<file path="src/rtl/id_ex_stage.sv">
// ID/EX pipeline register with load-use hazard detection and a saturating stall counter.
// A stall or flush turns the EX slot into a bubble; payload fields simply hold on bubbles.
module id_ex_stage #(
    parameter int unsigned XLEN  = 32,
    parameter int unsigned CNT_W = 16
) (
    input  logic            clk,
    input  logic            rst_n,
    input  logic            id_valid,
    input  logic [1:0]      id_alu_op,
    input  logic            id_mem_read,
    input  logic            id_mem_write,
    input  logic            id_reg_write,
    input  logic            id_branch,
    input  logic            id_alu_src,
    input  logic            id_mem_to_reg,
    input  logic [XLEN-1:0] id_pc,
    input  logic [XLEN-1:0] id_rs1_data,
    input  logic [XLEN-1:0] id_rs2_data,
    input  logic [XLEN-1:0] id_imm,
    input  logic [4:0]      id_rs1,
    input  logic [4:0]      id_rs2,
    input  logic [4:0]      id_rd,
    input  logic [2:0]      id_funct3,
    input  logic            id_funct7_5,
    input  logic            ex_flush,
    output logic            ex_valid,
    output logic [1:0]      ex_alu_op,
    output logic            ex_mem_read,
    output logic            ex_mem_write,
    output logic            ex_reg_write,
    output logic            ex_branch,
    output logic            ex_alu_src,
    output logic            ex_mem_to_reg,
    output logic [XLEN-1:0] ex_pc,
    output logic [XLEN-1:0] ex_rs1_data,
    output logic [XLEN-1:0] ex_rs2_data,
    output logic [XLEN-1:0] ex_imm,
    output logic [4:0]      ex_rs1,
    output logic [4:0]      ex_rs2,
    output logic [4:0]      ex_rd,
    output logic [2:0]      ex_funct3,
    output logic            ex_funct7_5,
    output logic            stall,
    output logic [CNT_W-1:0] stall_count
);

    logic             w_stall;
    logic             w_bubble;
    logic [CNT_W-1:0] r_stall_count;

    // Flush kills the decode instruction, so it also masks the hazard.
    always_comb begin
        w_stall = id_valid & ex_valid & ex_mem_read & (ex_rd != 5'd0)
                & ((ex_rd == id_rs1) | (ex_rd == id_rs2)) & ~ex_flush;
        w_bubble = ex_flush | w_stall | ~id_valid;
    end

    always_ff @(posedge clk) begin
        if (!rst_n) begin
            ex_valid      <= 1'b0;
            ex_alu_op     <= 2'b00;
            ex_mem_read   <= 1'b0;
            ex_mem_write  <= 1'b0;
            ex_reg_write  <= 1'b0;
            ex_branch     <= 1'b0;
            ex_alu_src    <= 1'b0;
            ex_mem_to_reg <= 1'b0;
            ex_pc         <= '0;
            ex_rs1_data   <= '0;
            ex_rs2_data   <= '0;
            ex_imm        <= '0;
            ex_rs1        <= '0;
            ex_rs2        <= '0;
            ex_rd         <= '0;
            ex_funct3     <= '0;
            ex_funct7_5   <= 1'b0;
        end else if (w_bubble) begin
            ex_valid      <= 1'b0;
            ex_alu_op     <= 2'b00;
            ex_mem_read   <= 1'b0;
            ex_mem_write  <= 1'b0;
            ex_reg_write  <= 1'b0;
            ex_branch     <= 1'b0;
            ex_alu_src    <= 1'b0;
            ex_mem_to_reg <= 1'b0;
        end else begin
            ex_valid      <= 1'b1;
            ex_alu_op     <= id_alu_op;
            ex_mem_read   <= id_mem_read;
            ex_mem_write  <= id_mem_write;
            ex_reg_write  <= id_reg_write;
            ex_branch     <= id_branch;
            ex_alu_src    <= id_alu_src;
            ex_mem_to_reg <= id_mem_to_reg;
            ex_pc         <= id_pc;
            ex_rs1_data   <= id_rs1_data;
            ex_rs2_data   <= id_rs2_data;
            ex_imm        <= id_imm;
            ex_rs1        <= id_rs1;
            ex_rs2        <= id_rs2;
            ex_rd         <= id_rd;
            ex_funct3     <= id_funct3;
            ex_funct7_5   <= id_funct7_5;
        end
    end

    always_ff @(posedge clk) begin
        if (!rst_n) begin
            r_stall_count <= '0;
        end else if (w_stall && (r_stall_count != '1)) begin
            r_stall_count <= r_stall_count + 1'b1;
        end
    end

    assign stall       = w_stall;
    assign stall_count = r_stall_count;

endmodule

</file>
<file path="config.mk">
export PLATFORM = ihp-sg13g2
export DESIGN_NAME = id_ex_stage
export DESIGN_NICKNAME = d
export VERILOG_FILES = /design/src/rtl/id_ex_stage.sv
export SDC_FILE = /design/constraint.sdc
export NUM_CORES = 1
export LEC_CHECK = 0
export BUFFER_PORTS_ARGS = -buffer_cell sg13g2_buf_1
export CAP_MARGIN = 20
export CORE_MARGIN = 20
export CORE_UTILIZATION = 40
export CTS_CLUSTER_DIAMETER = 150
export DETAILED_ROUTE_END_ITERATION = 16
export PLACE_DENSITY = 0.66
export SLEW_MARGIN = 5
export SYNTH_ARGS = -nofsm -noshare
export SYNTH_HDL_FRONTEND = slang
export SYNTH_SLANG_ARGS = --single-unit
</file>
<file path="constraint.sdc">
create_clock -name clk -period 1.2 [get_ports clk]
set_input_delay 0.06 -clock clk [delete_from_list [all_inputs] [get_ports clk]]
set_output_delay 0.06 -clock clk [all_outputs]
set_load 0.01 [all_outputs]
</file>
==> metrics, run 1 <==
synthesized area 20000 um^2; post-route cell area 30600 um^2; Die X 264 um; peak supply drop 0.0170 V; Max Cap Viol 0; ys flop type dfrbpq_1; final worst-path cycle share 124%; final hold violation count 0; GRT Resource Usage Total 10.9%; Slew Limit Fails 0; CTS tree done; DP Worst Slack -0.154 ns; Pleak 1380 nW; status complete, but fails checks; critical path fanouts, max 5; Filler Cell Count 2518; Iter 0 DRT Violations 687; Via Count 12500; RSZ-0062 raised after global routing true; synthesized area per cell 15.0 um^2; area of the multi-input gates 10500 um^2; WL final 58.9 mm; clock buffer depth 3; wire length per cell 26.7 um; worst min path class input port to flip-flop; Skew-Pair Late Insertion Delay 0.37 ns; Overflow after GRT 0; kind of critical path flip-flop to primary output; Site Rows 58; P&R area growth vs syn 52.9%; relative slew slack 89.1%; setup ws final -0.288 ns; TAP cells 0; core area 48900 um^2; Final min period 1.49 ns; first-pass GRT wire length 88.9 mm; root cell of the clock tree buf_8; Max H-tree Level 5; Die H 264 um; Synth top area share 42.2%; skew final 0.00725 ns; GPL Wtd Cong 0.593; register area 8440 um^2; ant diodes 0; Cells after Synth 1336; sequential area share after synthesis 42.2%; DRC violations left 0; initial antenna violation count 0; Tightest Pin Transition 0.274 ns; commonest non-fill, non-tap cell in the layout buf_1; Reg clk slew, reported paths 0.03 ns; f_max 672 MHz; synth unique cells 28; Buffers on Ports 331; num ports 332; ANT nets after route 0; drt first pass iters 5; die area 69500 um^2; Worst EP required 1.14 ns; placed cell area 25600 um^2; Via density 5.66; reg2reg setup slack -0.25 ns; Seq cells post-synth 172; failing checks max-fanout violations, negative setup slack; Fin Setup TNS -20.75 ns; kind of start point of the critical path flip-flop; warnings from Yosys 1; number of global-route vias before repair 12600; Area contributors post-synth dfrbpq_1 (42%), and3_1 (9.3%), nand3b_1 (9.3%); pins over their fanout limit 1; cell taking the most area after synthesis dfrbpq_1; cts bufs inserted 49; power per cell area 553 nW/um^2; Util after Layout 62.5%; share of cells above drive strength 1 11.0%; Final nets 2359; Setup crit end kind primary output; Sink Count 172; largest net degree at the start of global routing 17; arrival time at the worst endpoint 1.43 ns; DP Wirelength 44.9 mm; most frequent cells in the layout buf_1 (480), tiehi (172), dfrbpq_1 (167), and2_1 (160), nand2_1 (155); Pwr Total 16.9 mW; Setup-failing EPs final 168; Initial Util 40.8%
## critical path: stages (launching register included)
cell and delay, ns:
dfrbpq_2 0.21, xor2_1 0.11, nor3_1 0.11, a22oi_1 0.13, buf_8 0.11, buf_16 0.07, buf_16 0.07, buf_16 0.07
nor3_2 0.07, buf_2 0.10
## what timing repair did
item / CTS / global route
hold endpoints to repair: 142 / 0
hold buffers: 142 / 0
resized for setup: 49 / 85
setup buffers: 18 / 8
pin swaps: 7 / 29
endpoints found under the setup margin: 169 / 173
## where the power goes
| part | switching [mW] | internal (mW) | total, mW |
|---|---|---|---|
| combinational | 1.10 | 1.34 | 2.44 |
| sequential | 0.164 | 8.30 | 8.46 |
| clock | 2.02 | 3.99 | 6.01 |
## kinds of logic after synthesis
group | after synthesis | share of synthesized area [%]
and+or+nand+nor | 825 | 41.4
DFF | 172 | 42.2
AOI/OAI and AO/OA | 157 | 8.46
buffers and inverters | 157 | 5.93
muxes | 14 | 1.27
xor gates and xnor gates | 10 | 0.726
other | 1 | 0.0363
## through the flow
stage,std cells,hold WS (ns)
after floorplan,1507,0.144
after detailed placement,1990,0.204
after global routing,2210,0.0200
final,2210,0.0188
after global placement,1990,0.202
after CTS,2205,0.00533
## cells in the mapped netlist, types with 13 or more instances
master,n
buf_2,39
nor2_1,30
buf_1,104
mux2_1,14
nand3b_1,147
inv_1,14
nor3_1,13
nand2_1,156
dfrbpq_1,172
and2_1,160
a22oi_1,148
and3_1,147
nand3_1,151
## path summary, 6_finish.rpt
kind              cells past startpoint                           end                          from
setup / recovery                      9                         stall         ex_rd[0]$_SDFFE_PN0N_
hold / removal                        4         ex_rd[4]$_SDFFE_PN0N_                      id_rd[4]
setup reg to reg                     10   stall_count[3]$_SDFFE_PN0P_         ex_rd[0]$_SDFFE_PN0N_
hold reg to reg                       2  stall_count[15]$_SDFFE_PN0P_  stall_count[15]$_SDFFE_PN0P_
## routing by layer
layer   GRT usage (%)  vias to the layer above  routed length [um]  share of wire (%)
Metal1              -                     6454                   -                  -
Metal2           27.5                     5676               30900                 52
Metal3           16.5                      382               25300                 43
Metal4          0.770                        5                2700                4.6
Metal5              0                        -                  24              0.041
## final cells by class
type | count | share of cell area, %
Tie cell | 172 | 4.08
Multi-Input combinational cell | 1006 | 34.4
Inverter | 14 | 0.255
Clock inverter | 12 | 0.214
Clock buffer | 49 | 4.92
Sequential cell | 172 | 27.6
Timing Repair Buffer | 785 | 28.5
No activity file was read; power rests on OpenSTA's default activity.
==> run 2: changes to the inputs <==
- REMOVE_ABC_BUFFERS: unset -> 1
==> run 2 against run 1 <==
The flow still finishes with violations (max-fanout violations, negative setup slack). Die area is the same. Maximum frequency grew 4.8%. Global-route usage shrank 0.14 points. Sequential cell count is the same. Clock-buffer cell count is the same. Design area grew 2.9%. Sequential power is essentially flat. Wire length grew 0.72%. Largest power group unchanged. Highest routed layer unchanged.
==> metrics, run 2 (synthesized netlist as in run 1, its figures left out) <==
status complete, but fails checks; failing checks max-fanout violations, negative setup slack; Tightest Pin Transition 0.221 ns (-0.0533 ns); Slew Limit Fails 0 (unchanged); Overflow after GRT 0 (unchanged); part of the power in registers 49.2% (-0.8 points); DRC violations left 0 (unchanged); skew final 0.00514 ns (-0.00211 ns); commonest non-fill, non-tap cell in the layout buf_1; ant diodes 0 (unchanged); FF-to-FF End ex_pc[26]$_SDFFE_PN0N_; peak supply drop 0.0125 V (-26%); clock buffer depth 3 (unchanged); Post-Layout Cell Count 2210 (unchanged); final hold violation count 0 (unchanged); GPL Wtd Cong 0.582 (-1.8%); num ports 332 (unchanged); Iter 0 DRT Violations 751 (+9.3%); Setup crit end kind primary output; Sink Count 172 (unchanged); Final min period 1.42 ns (-0.0679 ns); drt first pass iters 4 (-1); Final nets 2359 (unchanged); Metal3 usage 16.7% (+0.20 points); placed instance count 1986 (-0.20%); f_max 704 MHz (+4.8%); Via density 5.73 (+1.2%); worst hold margin 0.0240 ns (+0.00524 ns); power per cell area 547 nW/um^2 (-1.2%); pins over their fanout limit 1 (unchanged); share of cells above drive strength 1 11.3% (+0.32 points); part of the power in combinational logic 15.8% (+1.3 points); Skew-Pair Late Insertion Delay 0.37 ns (about the same); Top Usage Layer GRT Metal2; Buffers on Ports 331 (unchanged); initial antenna violation count 0 (unchanged); number of global-route vias before repair 12600 (+0.25%); core area 48900 um^2 (unchanged); worst min path class input port to flip-flop; RSZ-0062 raised after global routing true; final worst-path cycle share 118% (-5.7 points); root cell of the clock tree buf_8; DP Wirelength 44.4 mm (-1.0%); setup ws final -0.220 ns (+0.0679 ns); cts bufs inserted 49 (unchanged); Via Count 12700 (+1.2%); depth of the most critical reg-to-reg path 13 (+3); Worst EP required 1.14 ns (about the same); arrival time at the worst endpoint 1.36 ns (-0.07 ns); kind of start point of the critical path flip-flop; reg2reg setup slack -0.19 ns (+0.06 ns); Reg clk slew, reported paths 0.03 ns (about the same); RR Startpoint ex_rd[0]$_SDFFE_PN0N_; wire length per cell 26.8 um (+0.72%); Max H-tree Level 5 (unchanged); DR WL Metal3 25.4 mm (+0.38%); Net Sw Power 3.34 mW (+1.8%); Filler Cell Count 2400 (-4.7%); Site Rows 58 (unchanged); kind of critical path flip-flop to primary output; Pint 13.8 mW (+1.6%); Clk pwr share 35.0% (-0.5 points); largest net degree at the start of global routing 17 (unchanged); GRT Metal4 Usage 0.445% (-0.33 points); Setup crit start ex_rd[0]$_SDFFE_PN0N_; P&R area growth vs syn 57.4%; most frequent cells in the layout buf_1 (472), tiehi (172), dfrbpq_1 (167), and2_1 (160), nand2_1 (155); GRT Resource Usage Total 10.7% (-0.14 points); Setup-failing EPs final 170 (+1.2%); TAP cells 0 (unchanged); Initial Util 40.8% (unchanged); Metal2 Resource Use GR 26.9% (-0.56 points); worst setup path end stall; Die H 264 um (unchanged); Max Cap Viol 0 (unchanged); Die X 264 um (unchanged); WL Metal2 31.4 mm (+1.5%); hold wc startpoint id_rs2_data[17]; first-pass GRT wire length 87.5 mm (-1.6%); relative slew slack 91.2% (+2.1 points); WL final 59.3 mm (+0.72%); Pleak 1360 nW (-1.6%); switching share of total power 19.5% (+0.024 points); ANT nets after route 0 (unchanged); CTS tree done; DR WL Metal4 2.58 mm (-4.4%); critical path fanouts, max 4 (-1); die area 69500 um^2 (unchanged); Pwr Total 17.2 mW (+1.7%)
[run 2: area by class of cell]
cell class,count,area (um^2),share of cell area (%)
Multi-Input combinational cell,1006,10500,33.5
Tie cell,172,1250,3.97
Inverter,14,76.2,0.242
Clock buffer,49,1500,4.78
Timing Repair Buffer,785,9600,30.5
Clock inverter,12,65.3,0.208
Sequential cell,172,8440,26.8
[run 2: timing repair]
item                                    4_1_cts  5_1_grt
endpoints found under the hold margin       141        1
resized for setup                            47      142
endpoints found under the setup margin      173      173
pin swaps                                     7       22
hold buffers                                141        1
setup buffers                                11       11
[run 2: per-layer routing]
layer   vias up  part of all wire [%]
Metal4        2                   4.3
Metal3      414                    43
Metal2     5782                    53
Metal1     6466                     -
Metal5        -                0.0051
[run 2: per-stage QoR]
stage	utilization [%]	TNS (ns)	cell area (um^2)	worst slack, ns
after global routing	64.3	-32.26	31500	-0.325
after detailed placement	52.3	-21.50	25600	-0.203
after global placement	52.3	-12.64	25600	-0.147
after floorplan	-	-837.79	20100	-5.28
final	64.3	-18.72	31500	-0.220
after CTS	61.0	-27.97	29800	-0.284
[run 2: critical path, cell delays in order (launching register included)]
cell      delay (ns)
dfrbpq_2        0.20
xor2_1          0.12
nor3_2          0.10
a22oi_1         0.09
buf_4           0.10
buf_8           0.08
buf_16          0.07
buf_16          0.07
nor3_2          0.06
buf_2           0.10
[run 2: worst min-delay path by stage]
stage	slack, ns	end	cells after the start
final	0.02	ex_rs2_data[17]$_SDFFE_PN0N_	4
after global placement	0.20	ex_reg_write$_SDFF_PP0_	3
after detailed placement	0.20	ex_alu_op[1]$_SDFF_PP0_	3
after floorplan	0.14	ex_alu_op[0]$_SDFF_PP0_	2
after CTS	0.003	ex_rs2_data[17]$_SDFFE_PN0N_	4
after global routing	0.004	ex_rs2_data[17]$_SDFFE_PN0N_	4
[run 2: power by group through the flow]
stage          Clock [mW]  Sequential, mW  Combinational, mW
3_5_place_dp            0            8.52               1.94
5_1_grt              6.36            8.49               2.92
4_1_cts              6.11            8.46               2.32
2_1_floorplan           0            8.55               1.43
3_3_place_gp            0            8.52               1.90
6_report             6.01            8.46               2.72
